--- src/rtl/huffman_frame_ctrl.sv ---
// Frame sequencer for the Huffman encoder. It loads FRAME_LEN symbols into the encoder and
// waits for the code build. It then drains the (symbol, length, code) entries into a code-table RAM.
module huffman_frame_ctrl #(
  parameter int SYM_W       = 3,
  parameter int NUM_SYMBOLS = 8,
  parameter int FRAME_LEN   = 20,
  parameter int TIMEOUT     = 255
) (
  input  logic                               clock,
  input  logic                               rst_n,
  input  logic                               start,
  input  logic                               src_valid,
  input  logic [SYM_W-1:0]                   src_data,
  output logic                               src_ready,
  output logic [SYM_W-1:0]                   enc_data_in,
  output logic                               enc_data_enable,
  input  logic                               enc_out_state,
  input  logic [NUM_SYMBOLS-1:0]             enc_symbol,
  input  logic [3:0]                         enc_length,
  input  logic [7:0]                         enc_code,
  output logic                               tbl_we,
  output logic [SYM_W-1:0]                   tbl_addr,
  output logic [3:0]                         tbl_length,
  output logic [7:0]                         tbl_code,
  output logic                               busy,
  output logic                               done,
  output logic                               error,
  output logic [3:0]                         entry_count,
  output logic [2:0]                         dbg_state,
  output logic [$clog2(FRAME_LEN + 1)-1:0]   dbg_sym_cnt
);

  // Source handshake: a symbol transfers on a rising edge where src_valid && src_ready.
  // src_ready is decoded from the state alone and never depends on src_valid.

  typedef enum logic [2:0] {
    S_IDLE   = 3'd0,
    S_LOAD   = 3'd1,
    S_BUILD  = 3'd2,
    S_DRAIN  = 3'd3,
    S_FINISH = 3'd4
  } state_t;

  localparam int CNT_W  = $clog2(FRAME_LEN + 1);
  localparam int TMR_W  = $clog2(TIMEOUT + 1);
  localparam int PROC_W = $clog2(NUM_SYMBOLS + 1);

  localparam logic [CNT_W-1:0]       LAST_SYM   = CNT_W'(FRAME_LEN - 1);
  localparam logic [TMR_W-1:0]       LAST_TICK  = TMR_W'(TIMEOUT - 1);
  localparam logic [PROC_W-1:0]      LAST_ENTRY = PROC_W'(NUM_SYMBOLS - 1);
  localparam logic [3:0]             MAX_COUNT  = 4'(NUM_SYMBOLS);
  localparam logic [NUM_SYMBOLS-1:0] SYM_ONE    = NUM_SYMBOLS'(1);

  state_t              state;
  state_t              state_nxt;
  logic [CNT_W-1:0]    sym_cnt;
  logic [TMR_W-1:0]    timer;
  logic [PROC_W-1:0]   proc_cnt;
  logic [SYM_W-1:0]    entry_idx;

  logic start_frame;
  logic accept;
  logic last_accept;
  logic entry_valid;
  logic entry_absent;
  logic entry_onehot;
  logic entry_bad;
  logic entry_write;
  logic last_entry;
  logic timeout_hit;

  assign start_frame  = (state == S_IDLE) && start;
  assign accept       = (state == S_LOAD) && src_valid;
  assign last_accept  = accept && (sym_cnt == LAST_SYM);
  assign entry_valid  = ((state == S_BUILD) || (state == S_DRAIN)) && enc_out_state;
  assign entry_absent = (enc_length == 4'd0);
  assign entry_onehot = (enc_symbol != '0) && ((enc_symbol & (enc_symbol - SYM_ONE)) == '0);
  // An absent symbol is skipped before the one-hot/length checks, so it never flags an error.
  assign entry_bad    = !entry_absent && (!entry_onehot || (enc_length > 4'd8));
  assign entry_write  = entry_valid && !entry_absent && !entry_bad;
  assign last_entry   = entry_valid && (proc_cnt == LAST_ENTRY);
  assign timeout_hit  = (state == S_BUILD) && !enc_out_state && (timer == LAST_TICK);

  always_comb begin
    entry_idx = '0;
    for (int i = 0; i < NUM_SYMBOLS; i++) begin
      if (enc_symbol[i]) entry_idx = SYM_W'(i);
    end
  end

  // State register
  always_ff @(posedge clock) begin
    if (!rst_n) state <= S_IDLE;
    else        state <= state_nxt;
  end

  // Next-state logic
  always_comb begin
    state_nxt = state;
    case (state)
      S_IDLE:   if (start) state_nxt = S_LOAD;
      S_LOAD:   if (last_accept) state_nxt = S_BUILD;
      S_BUILD: begin
        if (enc_out_state)    state_nxt = last_entry ? S_FINISH : S_DRAIN;
        else if (timeout_hit) state_nxt = S_FINISH;
      end
      S_DRAIN:  if (!enc_out_state || last_entry) state_nxt = S_FINISH;
      S_FINISH: state_nxt = S_IDLE;
      default:  state_nxt = S_IDLE;
    endcase
  end

  // State-decoded outputs
  always_comb begin
    src_ready = (state == S_LOAD);
    busy      = (state != S_IDLE);
    done      = (state == S_FINISH);
    dbg_state = state;
  end

  assign dbg_sym_cnt = sym_cnt;

  // Datapath: symbol replay, build timer, table write pipeline and status.
  always_ff @(posedge clock) begin
    if (!rst_n) begin
      sym_cnt         <= '0;
      timer           <= '0;
      proc_cnt        <= '0;
      enc_data_in     <= '0;
      enc_data_enable <= 1'b0;
      tbl_we          <= 1'b0;
      tbl_addr        <= '0;
      tbl_length      <= '0;
      tbl_code        <= '0;
      entry_count     <= '0;
      error           <= 1'b0;
    end else begin
      if (start_frame)  sym_cnt <= '0;
      else if (accept)  sym_cnt <= sym_cnt + 1'b1;

      if (state == S_BUILD) timer <= timer + 1'b1;
      else                  timer <= '0;

      if (start_frame)       proc_cnt <= '0;
      else if (entry_valid)  proc_cnt <= proc_cnt + 1'b1;

      if (accept) begin
        enc_data_enable <= 1'b1;
        enc_data_in     <= src_data;
      end else if (state == S_BUILD) begin
        enc_data_enable <= 1'b0;
        enc_data_in     <= '0;
      end else begin
        enc_data_enable <= 1'b0;
      end

      tbl_we <= entry_write;
      if (entry_write) begin
        tbl_addr   <= entry_idx;
        tbl_length <= enc_length;
        tbl_code   <= enc_code;
      end

      if (start_frame)
        entry_count <= '0;
      else if (entry_write && (entry_count < MAX_COUNT))
        entry_count <= entry_count + 4'd1;

      if (start_frame)
        error <= 1'b0;
      else if ((entry_valid && entry_bad) || timeout_hit)
        error <= 1'b1;
    end
  end

endmodule

--- config.mk ---
export PLATFORM = asap7
export DESIGN_NAME = huffman_frame_ctrl
export DESIGN_NICKNAME = d
export VERILOG_FILES = /design/src/rtl/huffman_frame_ctrl.sv
export SDC_FILE = /design/constraint.sdc
export NUM_CORES = 1
export LEC_CHECK = 0
export ABC_AREA = 1
export ABC_CLOCK_PERIOD_IN_PS = 260
export BUFFER_PORTS_ARGS = -buffer_cell BUFx2_ASAP7_75t_R
export CAP_MARGIN = 0
export CELL_PAD_IN_SITES_DETAIL_PLACEMENT = 1
export CELL_PAD_IN_SITES_GLOBAL_PLACEMENT = 2
export CORE_MARGIN = 3
export CORE_UTILIZATION = 33
export CORNER = TC
export CTS_CLUSTER_DIAMETER = 50
export DETAILED_ROUTE_END_ITERATION = 6
export PLACE_DENSITY_LB_ADDON = 0.2
export SLEW_MARGIN = 40
export SYNTH_ARGS = -nofsm -noshare
export SYNTH_HDL_FRONTEND = slang
export SYNTH_SLANG_ARGS = --single-unit
--- constraint.sdc ---
# times in ps, capacitances in fF
create_clock -name clock -period 260 [get_ports clock]
set_input_delay 39 -clock clock [delete_from_list [all_inputs] [get_ports clock]]
set_output_delay 39 -clock clock [all_outputs]
set_load 0.5 [all_outputs]
--- asap7_excerpts/config.mk ---
# Excerpt of asap7/config.mk
# The design's config.mk overrides what is set with ?=.
export DONT_USE_CELLS          = *x1p*_ASAP7* *xp*_ASAP7*
export DONT_USE_CELLS          += SDF* ICG*
export IO_PLACER_H             ?= M4
export IO_PLACER_V             ?= M5
export MIN_ROUTING_LAYER       ?= M2
export MIN_CLK_ROUTING_LAYER   ?= M4
export MAX_ROUTING_LAYER       ?= M7
--- asap7_excerpts/tech.lef ---
# Excerpt of asap7/lef/asap7_tech_1x_201209.lef
LAYER M1
  TYPE ROUTING ;
  DIRECTION VERTICAL ;
  PITCH 0.036 ;
  WIDTH 0.018 ;
END M1
LAYER M2
  TYPE ROUTING ;
  DIRECTION HORIZONTAL ;
  WIDTH 0.018 ;
  PITCH 0.045 0.036 ;
END M2
LAYER M3
  TYPE ROUTING ;
  DIRECTION VERTICAL ;
  PITCH 0.036 ;
  WIDTH 0.018 ;
END M3
LAYER M4
  TYPE ROUTING ;
  DIRECTION HORIZONTAL ;
  PITCH 0.048 ;
  WIDTH 0.024 ;
END M4
LAYER M5
  TYPE ROUTING ;
  DIRECTION VERTICAL ;
  PITCH 0.048 ;
  WIDTH 0.024 ;
END M5
LAYER M6
  TYPE ROUTING ;
  DIRECTION HORIZONTAL ;
  PITCH 0.064 ;
  WIDTH 0.032 ;
END M6
LAYER M7
  TYPE ROUTING ;
  DIRECTION VERTICAL ;
  PITCH 0.064 ;
  WIDTH 0.032 ;
  TYPE ROUTING ;
  DIRECTION VERTICAL ;
END M7
# Excerpt of asap7/lef/asap7sc7p5t_28_R_1x_220121a.lef
SITE asap7sc7p5t
  CLASS CORE ;
  SIZE 0.054 BY 0.270 ;
END asap7sc7p5t
--- asap7_excerpts/setRC.tcl ---
# Excerpt of asap7/setRC.tcl
# Resistance in kohm and capacitance in fF, per um of wire. Final timing uses extracted values instead.
set_layer_rc -layer M2 -resistance 4.62311E-02 -capacitance 1.84542E-01
set_layer_rc -layer M3 -resistance 3.63251E-02 -capacitance 1.53955E-01
set_layer_rc -layer M4 -resistance 2.03083E-02 -capacitance 1.89434E-01
set_layer_rc -layer M5 -resistance 1.93005E-02 -capacitance 1.71593E-01
set_layer_rc -layer M6 -resistance 1.18619E-02 -capacitance 1.76146E-01
set_layer_rc -layer M7 -resistance 1.25311E-02 -capacitance 1.47030E-01
set_wire_rc -signal -resistance 3.23151E-02 -capacitance 1.73323E-01
set_wire_rc -clock -resistance 5.13971E-02 -capacitance 1.44549E-01
--- asap7_excerpts/cells.lib ---
/* Excerpt of the cell library that the flow read, with its values unchanged. Cells: for some kinds
   of gate, the type with the most total area after synthesis (run 1). Some cells of the worst setup
   path after synthesis (run 1) are included. Some of that path's arcs have their delay table, in
   full. Of an arc's conditions, only those that set its delay on the path are kept. Further tables
   are examples, with their first few index points only. All files have the units and conditions of
   the first. Other cells, attributes and tables are omitted. */
/* asap7/lib/NLDM/asap7sc7p5t_INVBUF_RVT_TT_nldm_220122.lib.gz */
library (asap7sc7p5t_INVBUF_RVT_TT_nldm_211120) {
  delay_model : table_lookup;
  capacitive_load_unit (1,ff);
  leakage_power_unit : "1pW";
  time_unit : "1ps";
  voltage_unit : "1V";
  nom_temperature : 25;
  nom_voltage : 0.7;
  operating_conditions (PVT_0P7V_25C) {
    process : 1;
    temperature : 25;
    voltage : 0.7;
  }
  lu_table_template (delay_template_7x7_x1) {
    variable_1 : input_net_transition;
    variable_2 : total_output_net_capacitance;
  }
  cell (INVx1_ASAP7_75t_R) {
    area : 0.04374;
    leakage_power () {
      value : 51.1588;
    }
    pin (Y) {
      direction : output;
      function : "!A";
    }
    pin (A) {
      direction : input;
      capacitance : 0.619928;
    }
  }
  cell (INVx2_ASAP7_75t_R) {
    area : 0.05832;
    pin (Y) {
      direction : output;
      function : "!A";
      timing () {
        related_pin : "A";
        timing_sense : negative_unate;
        timing_type : combinational;
        cell_rise (delay_template_7x7_x1) {
          index_1 ("5, 10, 20, 40, 80, 160, 320");
          index_2 ("1.44, 2.88, 5.76, 11.52, 23.04, 46.08, 92.16");
          values ( \
            "6.49347, 9.41474, 15.2047, 26.5584, 49.3146, 94.8683, 185.85", \
            "8.27935, 11.1874, 16.9408, 28.3718, 51.0889, 96.5722, 187.521", \
            "11.0707, 14.8192, 20.7805, 32.1129, 54.7735, 100.292, 191.147", \
            "14.8689, 20.0835, 27.8112, 39.6002, 62.1793, 107.58, 198.812", \
            "20.0249, 27.2426, 38.1003, 53.869, 77.4781, 122.866, 213.88", \
            "27.0267, 36.9854, 52.263, 74.0819, 105.708, 153.744, 243.782", \
            "36.7686, 50.5268, 71.2707, 101.886, 145.512, 209.626, 305.512" \
          );
        }
      }
    }
    pin (A) {
      direction : input;
      capacitance : 1.19281;
    }
  }
}
/* asap7/lib/NLDM/asap7sc7p5t_SEQ_RVT_TT_nldm_220123.lib */
library (asap7sc7p5t_SEQ_RVT_TT_nldm_220123) {
  power_lut_template (passive_power_template_7x1) {
    variable_1 : input_transition_time;
  }
  cell (DFFHQNx1_ASAP7_75t_R) {
    area : 0.2916;
    leakage_power () {
      value : 229.737;
    }
    pin (QN) {
      direction : output;
      function : "IQN";
    }
    pin (CLK) {
      direction : input;
      capacitance : 0.474736;
      internal_power () {
        when : "(!D * !QN)";
        fall_power (passive_power_template_7x1) {
          index_1 ("5, 10, 20");
          values ( \
            "0.573837, 0.570405, 0.564506" \
          );
        }
      }
    }
    pin (D) {
      direction : input;
      capacitance : 0.558822;
    }
    ff (IQN,IQNN) {
      clocked_on : "CLK";
      next_state : "!D";
    }
  }
}
/* asap7/lib/NLDM/asap7sc7p5t_SIMPLE_RVT_TT_nldm_211120.lib.gz */
library (asap7sc7p5t_SIMPLE_RVT_TT_nldm_211120) {
  lu_table_template (delay_template_7x7_x1) {
    variable_1 : input_net_transition;
    variable_2 : total_output_net_capacitance;
  }
  cell (NAND2x1_ASAP7_75t_R) {
    area : 0.08748;
    leakage_power () {
      value : 91.2355;
    }
    pin (Y) {
      direction : output;
      function : "(!A) + (!B)";
    }
    pin (A) {
      direction : input;
      capacitance : 0.990183;
    }
    pin (B) {
      direction : input;
      capacitance : 0.990331;
    }
  }
  cell (NOR2x1_ASAP7_75t_R) {
    area : 0.08748;
    leakage_power () {
      value : 82.0628;
    }
    pin (Y) {
      direction : output;
      function : "(!A * !B)";
    }
    pin (A) {
      direction : input;
      capacitance : 1.00136;
    }
    pin (B) {
      direction : input;
      capacitance : 1.01718;
    }
  }
  cell (OR2x2_ASAP7_75t_R) {
    area : 0.08748;
    pin (Y) {
      direction : output;
      function : "(A) + (B)";
      timing () {
        related_pin : "B";
        timing_sense : positive_unate;
        timing_type : combinational;
        cell_fall (delay_template_7x7_x1) {
          index_1 ("5, 10, 20, 40, 80, 160, 320");
          index_2 ("1.44, 2.88, 5.76, 11.52, 23.04, 46.08, 92.16");
          values ( \
            "22.7402, 26.1801, 31.8515, 41.8772, 60.9155, 98.477, 173.418", \
            "24.0987, 27.5225, 33.2169, 43.2571, 62.3079, 99.8879, 174.817", \
            "27.3217, 30.7461, 36.4453, 46.491, 65.5452, 103.114, 178.033", \
            "33.2661, 36.7419, 42.4701, 52.54, 71.5134, 109.112, 184.046", \
            "41.655, 45.286, 51.1951, 61.4608, 80.6826, 118.15, 193.069", \
            "53.1033, 57.0376, 63.2255, 73.6393, 92.5639, 130.781, 205.428", \
            "68.0405, 72.4828, 79.3239, 90.0236, 109.318, 146.76, 221.716" \
          );
        }
      }
    }
    pin (A) {
      direction : input;
      capacitance : 0.506717;
    }
    pin (B) {
      direction : input;
      capacitance : 0.520764;
    }
  }
  cell (XNOR2x1_ASAP7_75t_R) {
    area : 0.17496;
    pin (Y) {
      direction : output;
      function : "(A * B) + (!A * !B)";
      timing () {
        related_pin : "B";
        timing_sense : positive_unate;
        timing_type : combinational;
        when : "A";
        cell_fall (delay_template_7x7_x1) {
          index_1 ("5, 10, 20, 40, 80, 160, 320");
          index_2 ("0.72, 1.44, 2.88, 5.76, 11.52, 23.04, 46.08");
          values ( \
            "17.3507, 19.8004, 24.2503, 32.6754, 49.1452, 81.8777, 147.213", \
            "19.1761, 21.5968, 26.0556, 34.4887, 50.9703, 83.7253, 149.04", \
            "22.696, 25.1206, 29.5674, 38.0097, 54.4997, 87.2699, 152.594", \
            "28.4958, 30.9651, 35.5032, 43.9435, 60.4816, 93.2513, 158.608", \
            "36.5114, 39.0664, 43.6352, 52.0927, 68.6626, 101.473, 166.807", \
            "47.3347, 50.1134, 54.8961, 63.4127, 79.9219, 112.735, 178.112", \
            "62.1633, 65.3265, 70.4781, 79.2042, 95.6688, 128.389, 193.74" \
          );
        }
      }
    }
    pin (A) {
      direction : input;
      capacitance : 1.51956;
    }
    pin (B) {
      direction : input;
      capacitance : 1.51635;
    }
  }
}
# Word level (Yosys, flattened, before mapping)
# Index checks and enable logic that the tools add are counted.
# totals
register_bits,45
input_bits,28
out_inout_bits,36
elab_cells,79
# classes
addsub,5
order_cmp,2
n_eq_ne,11
muxes,17
n_bitwise,2
n_reduce_logical,30
# op_table
cell,n
$mux W3,14
$logic_and A1 B1 Y1,13
$pmux W3 S4,1
$add A4 B1 Y4 const B,2
$add A8 B1 Y8 const B,1
$and A8 B8 Y8,1
$eq A8 B8 Y1 const B,1
$logic_not A8 Y1,1
$reduce_bool A8 Y1,1
$sub A8 B1 Y8 const B,1
$eq A3 B2 Y1 const B,2
$add A5 B1 Y5 const B,1
$eq A5 B5 Y1 const B,1
$eq A4 B3 Y1 const B,1
$gt A4 B4 Y1 const B,1
$logic_not A1 Y1,4
$logic_not A4 Y1,1
$logic_or A1 B1 Y1,4
$lt A4 B4 Y1 const B,1
$ne A2 B1 Y1 const B,2
$reduce_and A4 Y1,1
$eq A3 B1 Y1 const B,1
$eq A3 B3 Y1 const B,1
$logic_not A3 Y1,1
8 further kinds,9

# Longest topological paths before layout
# Gate-level depths: netlist (run 1).
# logic_depth
word_depth,10
ltp_mapped,10
ltp_nobuf,8

# Least setup slack after synthesis (run 1)
# No wires, ideal clock.
# synth_timing
path_type,reg2reg
startpoint,"register state[1], in the netlist dbg_state[1]"
endpoint,register proc_cnt[3]
setup_time_ps,20.6
t_arrival_ps,220.8
required_time_ps,239.4
setup_slack_ps,18.5
path_stages_with_launch,8
n_path_buf,0
synth_period_minus_slack_ps,241.5
cell_sequence,DFFHQNx1 > INVx2 > AND3x1 > INVx1 > OR2x2 > OR3x1 > XNOR2x1 > NOR2x1
# synth_between
elab_chain_len,3
word_cells_on_any_way,7
classes_between,2 x eq/ne; 5 x reduce/logical
# synth_lines
element,line,text
from (decl),54,state_t state;
from (signal assigned),94,else state <= state_nxt;
$eq A3 B2 Y1 / $logic_not A3 Y1 (equally long branches),"75, 72",
$logic_or A1 B1 Y1 / $logic_and A1 B1 Y1 (equally long branches),"75, 72",
$logic_and A1 B1 Y1 / $reduce_or A2 Y1 (equally long branches),--,
to (signal assigned),145,else if (entry_valid) proc_cnt <= proc_cnt + 1'b1;
to (decl),58,logic [PROC_W-1:0] proc_cnt;
# Parallel ways exist; a longest one is shown, timed or not.
# A chain may end at the register's enable or synchronous reset.

# Worst setup path after layout (run 1)
# layout_timing
startpoint,"register state[1], in the netlist dbg_state[1]"
endpoint,register tbl_length[0]
# layout_between
elab_chain_len,5
word_cells_on_any_way,6
classes_between,2 x eq/ne; 4 x reduce/logical
# layout_lines
element,line,text
$eq A3 B2 Y1,75,assign entry_valid = ((state == S_BUILD) || (state == S_DRAIN)) && enc_out_state;
$logic_or A1 B1 Y1 *,75,
$logic_and A1 B1 Y1 *,75,
$logic_and A1 B1 Y1 * (2 in series),80,assign entry_write = entry_valid && !entry_absent && !entry_bad;
to (signal assigned),160,tbl_length <= enc_length;
to (decl),23,"output logic [3:0] tbl_length,"
# Mark *: on every way between the ends. The rest lies on a longest branch, timed or not.

# Cells and area after synthesis (run 1), for the excerpt's cell types
# synth_cell_usage
cell_type,n,area_um2
DFFHQNx1,45,13.122
NOR2x1,43,3.762
NAND2x1,38,3.324
INVx1,57,2.493
INVx2,3,0.175
XNOR2x1,1,0.175
OR2x2,1,0.087
types not in the excerpt (22),110,11.854
all cells,298,34.992

# Cell delays on the worst setup path before layout (run 1)
# No wires, ideal clock.
# synth_launch
path_type,reg2reg
launch_clk_at_ps,0.0
# synth_path_arcs
cell_type,arc,edge_in_out,in_slew_ps,output_load_fF,arc_delay_ps,out_arrival_ps
DFFHQNx1,CLK to QN,rise to fall,0.0,3.81,61.2,61.2
INVx2,A to Y,fall to rise,40.9,1.09,13.7,74.9
AND3x1,A to Y,rise to rise,15.2,2.18,31.8,106.7
INVx1,A to Y,rise to fall,25.4,2.06,16.9,123.7
OR2x2,B to Y,fall to fall,19.4,2.12,28.8,152.4
OR3x1,A to Y,fall to fall,13.9,2.11,34.2,186.6
XNOR2x1,B to Y,fall to fall,21.4,1.01,24.1,210.7
NOR2x1,B to Y,fall to rise,14.3,0.56,10.1,220.8
# synth_capture
t_arrival_ps,220.8
required_time_ps,239.4
setup_slack_ps,18.5

==> results of run 1 <==
-- kinds of logic (layout without fill, tap and decap cells) --
group           count (synthesis)  after routing  synth area share (%)
compound gates                 49             49                  14.6
simple gates                  132            133                  36.1
xor+xnor                        3              3                  1.42
flops                          45             45                  37.5
buf+inv                        69            167                  10.3
-- area by class of cell --
class | instances | area (um^2)
Sequential cell | 45 | 13.1
Clock buffer | 7 | 0.554
Inverter | 61 | 2.77
Tap cell | 74 | 2.16
Clock inverter | 1 | 0.0729
Multi-Input combinational cell | 185 | 18.7
Timing Repair Buffer | 98 | 7.80
Fill cell | 738 | 57.4
-- cell usage after synthesis (all sizes together) --
master / n
AND2: 8
AND3: 24
AND4: 2
AO21: 19
AO32: 3
AOI21: 13
AOI22: 2
BUF: 8
DFFHQN: 45
INV: 61
NAND2: 40
NAND3: 5
NOR2: 46
NOR3: 2
OA21: 7
OAI21: 5
OR2: 1
OR3: 4
XNOR2: 1
XOR2: 2
-- per-stage QoR --
step	area (um^2)	power, mW	hold WS (ps)
finish	45.1	0.527	12.9
global placement	41.9	0.419	58.0
floorplan	35.0	0.363	45.6
CTS	43.9	0.526	10.6
global route	45.1	0.551	7.60
detailed placement	41.9	0.421	58.9
-- power by group through the flow --
| stage | combinational [mW] | clock, mW | sequential (mW) |
|---|---|---|---|
| floorplan | 0.118 | 0 | 0.245 |
| global placement | 0.178 | 0 | 0.241 |
| detailed placement | 0.180 | 0 | 0.241 |
| CTS | 0.194 | 0.102 | 0.230 |
| global route | 0.211 | 0.108 | 0.231 |
| finish | 0.198 | 0.0986 | 0.231 |
-- worst paths after layout --
kind / endpoint / start / cells after the start / slack [ps]
setup reg to reg: tbl_length[0]$_SDFFE_PN0P_ / dbg_state[1]$_SDFFE_PN0P_ / 9 / 8
hold reg to reg: dbg_sym_cnt[1]$_SDFFE_PP0P_ / dbg_sym_cnt[1]$_SDFFE_PP0P_ / 1 / 56
setup / recovery: tbl_length[0]$_SDFFE_PN0P_ / dbg_state[1]$_SDFFE_PN0P_ / 9 / 8
hold / removal: enc_data_in[0]$_SDFFE_PN0P_ / src_data[0] / 3 / 13
-- critical path, cell delays in order (launching register included) --
cell      delay [ps]
DFFHQNx1          63
BUFx3             22
INVx2              7
AND3x4            25
OA21x2            24
NAND3x2           27
BUFx12f           27
BUFx3             20
NOR2x1            10
NOR2x1            11
-- registers in the layout (all words and copies together), names as in the netlist --
| signal | flops |
|---|---|
| dbg_state | 3 |
| entry_count | 4 |
| tbl_addr | 3 |
| tbl_length | 4 |
| tbl_we | 1 |
| timer | 8 |
| proc_cnt | 4 |
| dbg_sym_cnt | 5 |
| error | 1 |
| enc_data_in | 3 |
| enc_data_enable | 1 |
| tbl_code | 8 |
-- per-layer routing --
| layer | share of wire, % | vias up |
|---|---|---|
| M6 | 0 | 0 |
| M7 | 0 | - |
| M2 | 41 | 1258 |
| M3 | 42 | 81 |
| M1 | - | 1114 |
| M5 | 7.8 | 0 |
| M4 | 8.9 | 40 |
-- what timing repair did --
item                                    4_1_cts  5_1_grt
hold buffers                                 13        0
setup buffers                                 4        8
cloned                                        1        1
resized for setup                             2       10
endpoints found under the hold margin        13        0
pin swaps                                     1        1
endpoints found under the setup margin        2       22
==> results_dict.tcl, run 1 <==
set metrics [dict create \
    worstMarginPinSlew_ps 63.7 \
    seq_area_frac_synth_pct 37.5 \
    numCtsBuffers 5 \
    slew_violations 0 \
    path_max_fanout 18 \
    syn_nets 326 \
    die_x_um 16.3 \
    min_period_ps 252 \
    required_ps 305 \
    use_m4_pct 1.99 \
    syn_area_per_cell_um2 0.117 \
    clkSinkCount 45 \
    drt-initial-drc-count 43 \
    slew_headroom_pct 80.1 \
    synth.largest_area_cell "DFFHQNx1" \
    dpl.cell_count 437 \
    ys_top_cells_by_area "DFFHQNx1, NOR2x1, NAND2x1" \
    hold_viol 0 \
    vias_per_cell 5.29 \
    dr_wl_m4_um 73 \
    dieArea_um2 266 \
    dp_hpwl_um 678 \
    cts_buffer_depth 2 \
    cellPowerDensity_mw_per_mm2 11700 \
    detail_route.wl_per_cell_um 1.75 \
    core_um2 102 \
    start_kind "register" \
    track_usage_pct 3.77 \
    peakVddDrop_mv 3.42 \
    power.share.clock_pct 18.7 \
    layout_setup_ws_ps 8.20 \
    fp-row-count 37 \
    drv_cap 0 \
    use_m2_pct 7.96 \
    final_cells 471 \
    initial_core_util_pct 34.1 \
    area_growth_pct 29.0 \
    wl_um 824 \
    setup-tns-final_ps 0 \
    synth_seq_cells 45 \
    setup_viol 0 \
    drive_gt1_share_pct 35.3 \
    antenna_cells 0 \
    htreeDepth 2 \
    finalCritPeriodShare_pct 96.8 \
    fin_util_pct 44.0 \
    grt_pass1_wl_um 1300 \
    grt_pass1_vias 2569 \
    max_freq_mhz 3970 \
    syn_inst 298 \
    die_y_um 16.3 \
    ys_warn_count 1 \
    status "finished clean" \
    p_int_mw 0.350 \
    drc 0 \
    ys_types 29 \
    clock_skew_ps 5.66 \
    pre_cts_slack_ps 10.3 \
    arrival_ps 297 \
    p_sw_mw 0.177 \
    grt_max_degree 19 \
    root_buffer "BUFx2" \
    final_cell_mix "BUFx2, INVx1, DFFHQNx1" \
    combPwrFrac_pct 37.6 \
    wl_m3_um 346 \
    use_m3_pct 6.71 \
    top_level_ports 64 \
    mostFrequentLayoutCell "BUFx2" \
    drt-m2-wl_um 339 \
    antenna_left 0 \
    gp_congestion 0.499 \
    top_usage_layer "M2" \
    final_nets 424 \
    grt-ovfl-total 0 \
    path_class "reg -> reg" \
    switching_share_pct 33.6 \
    clkTransAtPathRegs_ps 43 \
    critPathCaptureType "register" \
    clk_latency_ps 57 \
    rsz0062_at_grt "true" \
    drt_pass1_iterations 2 \
    synthesis.area_um2 35.0 \
    seqPwrFrac_pct 43.7 \
    p_leak_nw 41.8 \
    num_vias 2493 \
    tritoncts "done" \
    port_buffers 63 \
    synth_top_area_share_pct 37.5 \
    hold_path.class "in -> reg" \
]
Note: power is estimated with default switching activity, not from simulation.
==> inputs of run 2 (changes only) <==
ABC_CLOCK_PERIOD_IN_PS = 270   (was 260)
clock period = 270 ps   (was 260 ps; I/O delays follow)
==> run 2 against run 1 <==
Effect of this change: register-to-register slack better by 12 ps; die area stayed put; global-route usage is 0.063 points lower; worst setup slack better by 4.2 ps; clock-buffer cell count is 1 lower; first-iteration DRC count is 63% lower; highest routed layer unchanged.
==> results_dict.tcl, run 2 (same netlist as run 1, synthesis figures left out) <==
set metrics [dict create \
    antenna_cells 0 \
    peakVddDrop_mv 2.92 \
    drive_gt1_share_pct 31.2 \
    critPathCaptureType "output pin" \
    layout_setup_ws_ps 12.4 \
    holdCritStartpoint "enc_code[0]" \
    total_power_mw 0.488 \
    r2r_slack_ps 20 \
    final_cells 452 \
    final_cell_mix "BUFx2, INVx1, DFFHQNx1" \
    r2r-start "dbg_state[1]$_SDFFE_PN0P_" \
    fp-row-count 37 \
    antenna_left 0 \
    status "finished clean" \
    cp_slowest_stage_delay_ps 65 \
    worst_path_dominant_cell_family "flip-flops" \
    path_max_fanout 4 \
    p_leak_nw 37.8 \
    finalCritPeriodShare_pct 95.4 \
    max_freq_mhz 3880 \
    final_nets 407 \
    die_y_um 16.3 \
    hold_viol 0 \
    grt_pass1_vias 2532 \
    area_growth_pct 22.9 \
    rsz0062_at_grt "false" \
    crit_slowest_cell "DFFHQNx1" \
    wl_um 795 \
    cts_buffer_depth 2 \
    port_buffers 63 \
    gp_congestion 0.496 \
    setup_viol 0 \
    drt-m2-wl_um 320 \
    path_cells "BUFx3 -> AND3x2 -> INVx1 -> BUFx2" \
    dieArea_um2 266 \
    grt_max_degree 24 \
    initial_core_util_pct 34.1 \
    dp_hpwl_um 682 \
    clock_skew_ps 5.30 \
    cellPowerDensity_mw_per_mm2 11400 \
    hold_path.class "in -> reg" \
    top_level_ports 64 \
    track_usage_pct 3.70 \
    start_kind "register" \
    grt_pass1_wl_um 1270 \
    numCtsBuffers 5 \
    finalInstanceArea_um2 43.0 \
    num_vias 2473 \
    root_buffer "BUFx2" \
    drc 0 \
    slew_headroom_pct 80.3 \
    dr_wl_m4_um 84 \
    grt-ovfl-total 0 \
    tritoncts "done" \
    arrival_ps 217 \
    drv_cap 0 \
    worstMarginPinSlew_ps 63.1 \
    mostFrequentLayoutCell "BUFx2" \
    dpl.cell_count 433 \
    required_ps 230 \
    vias_per_cell 5.47 \
    clkSinkCount 45 \
    drt-initial-drc-count 16 \
    htreeDepth 2 \
    clk_latency_ps 55 \
    startpoint "dbg_state[1]$_SDFFE_PN0P_" \
    pre_cts_slack_ps 15.7 \
    clkTransAtPathRegs_ps 40 \
    path_class "reg -> out" \
    wl_m3_um 322 \
    detail_route.wl_per_cell_um 1.76 \
    die_x_um 16.3 \
    min_period_ps 258 \
    crit_buf_inv 3 \
    drt_pass1_iterations 2 \
    setup-tns-final_ps 0 \
    placed_area_um2 41.5 \
    slew_violations 0 \
    core_um2 102 \
]
==> run 2: path summary, 6_finish.rpt <==
path / endpoint / cells past startpoint
hold / removal: tbl_code[0]$_SDFFE_PN0P_ / 3
setup / recovery: busy / 4
hold reg to reg: dbg_sym_cnt[1]$_SDFFE_PP0P_ / 1
setup reg to reg: entry_count[3]$_SDFFE_PP0P_ / 7
==> run 2: layout make-up <==
type	instances	area, um^2
Clock buffer	6	0.569
Fill cell	709	59.5
Inverter	61	2.74
Multi-Input combinational cell	184	18.3
Sequential cell	45	13.1
Tap cell	74	2.16
Timing Repair Buffer	82	6.15
==> run 2: stage by stage <==
step,hold slack (ps),utilization [%]
finish,2.76,42.0
global route,0.995,42.0
detailed placement,57.8,40.4
floorplan,47.1,-
global placement,57.8,40.4
CTS,0.182,41.5
==> run 2: worst register-to-register path, delay by kind of cell, from the launching register on <==
| family | cells | stage delay [ps] |
|---|---|---|
| and+or+nand+nor | 3 | 91 |
| AOI/OAI and AO/OA | 2 | 48 |
| DFF | 1 | 64 |
| buffers and inverters | 2 | 33 |
==> run 2: repair_timing <==
item | CTS | global route
hold buffers | 6 | 5
gates resized for setup | 1 | 0
setup buffers | 1 | 1
endpoints found under the hold margin | 6 | 5
setup endpoints to repair | 1 | 1
==> run 2: power by group <==
part	switching, mW	internal [mW]	leakage [nW]
Combinational	0.0930	0.0766	27.3
Sequential	0.00761	0.215	9.87
Clock	0.0610	0.0346	0.648
Total	0.162	0.327	37.8
==> run 2: routing by layer <==
| metal | track usage (%) | part of all wire, % |
|---|---|---|
| M7 | 0 | 0 |
| M6 | 0 | 0 |
| M5 | 1.90 | 8.4 |
| M4 | 2.13 | 11 |
| M3 | 6.40 | 41 |
| M2 | 7.86 | 40 |
==> inputs of run 3 (changes only) <==
GPL_TIMING_DRIVEN = 0   (was default)
==> run 3 against run 2 <==
Effect of this change: power shrank 0.36%; combinational power shrank 4%; clock skew shrank 0.78 ps; utilization grew 0.54 points; sequential cell count is the same; sequential share of layout area shrank 0.35 points; wire length grew 2.1%; design area grew 1.3%; largest power group unchanged; highest routed layer unchanged.
==> results_dict.tcl, run 3 (same netlist as run 1, synthesis figures left out) <==
set metrics [dict create \
    area_growth_pct 24.5 \
    path_max_fanout 5 \
    regArea_um2 13.1 \
    grt_pass1_vias 2520 \
    rsz0062_at_grt "true" \
    root_buffer "BUFx2" \
    tritoncts "done" \
    cts_buffer_depth 2 \
    drv_cap 0 \
    holdWs_ps 4.24 \
    grt_max_degree 13 \
    die_y_um 16.3 \
    drive_gt1_share_pct 32.2 \
    r2r-start "dbg_state[1]$_SDFFE_PN0P_" \
    min_period_ps 259 \
    clk_latency_ps 55 \
    detail_route.wl_per_cell_um 1.78 \
    antenna_cells 0 \
    setup_viol 0 \
    drt_pass1_iterations 2 \
    port_buffers 63 \
    hold_viol 0 \
    holdCritStartpoint "enc_length[0]" \
    clock_skew_ps 4.52 \
    numCtsBuffers 5 \
    gp_congestion 0.492 \
    status "finished clean" \
    top_level_ports 64 \
    fp-row-count 37 \
    arrival_ps 302 \
    critPathCaptureType "register" \
    grt-ovfl-total 0 \
    finalCritPeriodShare_pct 95.8 \
    slew_headroom_pct 81.5 \
    path_class "reg -> reg" \
    fin_util_pct 42.5 \
    dp_hpwl_um 675 \
    max_freq_mhz 3870 \
    dieArea_um2 266 \
    die_x_um 16.3 \
    start_kind "register" \
    clkSinkCount 45 \
    slew_violations 0 \
    finalInstanceArea_um2 43.6 \
    required_ps 313 \
    initial_core_util_pct 34.1 \
    dpl.cell_count 435 \
    wl_um 812 \
    worstMarginPinSlew_ps 59.3 \
    cellPowerDensity_mw_per_mm2 11200 \
    multiInputGateArea_um2 18.4 \
    track_usage_pct 3.72 \
    min_to "tbl_length[0]$_SDFFE_PN0P_" \
    final_cells 456 \
    grt_pass1_wl_um 1270 \
    placed_area_um2 41.7 \
    core_um2 102 \
    hold_path.class "in -> reg" \
    final_cell_mix "BUFx2, INVx1, DFFHQNx1" \
    antenna_left 0 \
    hold_path_depth 3 \
    vias_per_cell 5.44 \
    drt-initial-drc-count 17 \
    final_nets 411 \
    mostFrequentLayoutCell "BUFx2" \
    rr_endpoint "tbl_addr[0]$_SDFFE_PN0P_" \
    num_vias 2481 \
    r2r_cells 7 \
    p_leak_nw 38.8 \
    peakVddDrop_mv 3.05 \
    r2r_slack_ps 11 \
    clkTransAtPathRegs_ps 39 \
    htreeDepth 2 \
    drc 0 \
    fillCellCount 718 \
]
-- run 3: repair_timing --
item / CTS / global route
gates resized for setup: 1 / 2
endpoints found under the setup margin: 1 / 13
setup buffers: 0 / 2
hold buffers: 11 / 1
pin swaps: 0 / 1
gates cloned: 0 / 1
endpoints found under the hold margin: 11 / 1
-- run 3: worst max-delay path by stage --
| stage | startpoint | cells after the start | slack [ps] | endpoint |
|---|---|---|---|---|
| floorplan | dbg_state[1]$_SDFFE_PN0P_ | 7 | 29 | proc_cnt[3]$_SDFFE_PP0P_ |
| global placement | dbg_state[1]$_SDFFE_PN0P_ | 7 | 8 | entry_count[1]$_SDFFE_PP0P_ |
| detailed placement | dbg_state[1]$_SDFFE_PN0P_ | 7 | 7 | entry_count[1]$_SDFFE_PP0P_ |
| CTS | dbg_state[1]$_SDFFE_PN0P_ | 7 | 0.2 | entry_count[1]$_SDFFE_PP0P_ |
| global route | dbg_state[1]$_SDFFE_PN0P_ | 7 | -0.4 | proc_cnt[3]$_SDFFE_PP0P_ |
| finish | dbg_state[1]$_SDFFE_PN0P_ | 7 | 11 | tbl_addr[0]$_SDFFE_PN0P_ |
-- run 3: layer usage --
metal	global-route usage (%)	wire length (um)	vias up
M1	-	-	1087
M2	7.79	325	1272
M3	6.42	336	81
M4	2.07	79	41
M5	2.12	71	0
M6	0	0	0
M7	0	0	-
-- run 3: critical path: stages (launching register included) --
cell	delay, ps
DFFHQNx1	75
INVx2	13
AND3x2	23
OA21x2	25
INVx1	27
NOR3x1	38
NAND2x1	18
AND3x1	26
-- run 3: cell type report --
cell class                      count  area share [%]
Multi-Input combinational cell    185            42.3
Sequential cell                    45            30.2
Timing Repair Buffer               77            13.0
Inverter                           61            6.29
Tap cell                           74            4.95
Buffer                              8            2.01
Clock buffer                        6            1.31
-- run 3: through the flow --
stage | setup WS (ps) | power (mW) | setup TNS [ps]
4_1_cts | 0.248 | 0.486 | 0
2_1_floorplan | 28.5 | 0.350 | 0
5_1_grt | -0.429 | 0.508 | -0.646
3_3_place_gp | 7.99 | 0.393 | 0
3_5_place_dp | 6.99 | 0.393 | 0
6_report | 11.4 | 0.487 | 0
-- run 3: power breakdown --
| group | switching, mW | internal (mW) | total, mW |
|---|---|---|---|
| sequential | 0.0118 | 0.216 | 0.228 |
| clock | 0.0602 | 0.0345 | 0.0947 |
| combinational | 0.0891 | 0.0748 | 0.164 |
| total | 0.161 | 0.325 | 0.487 |
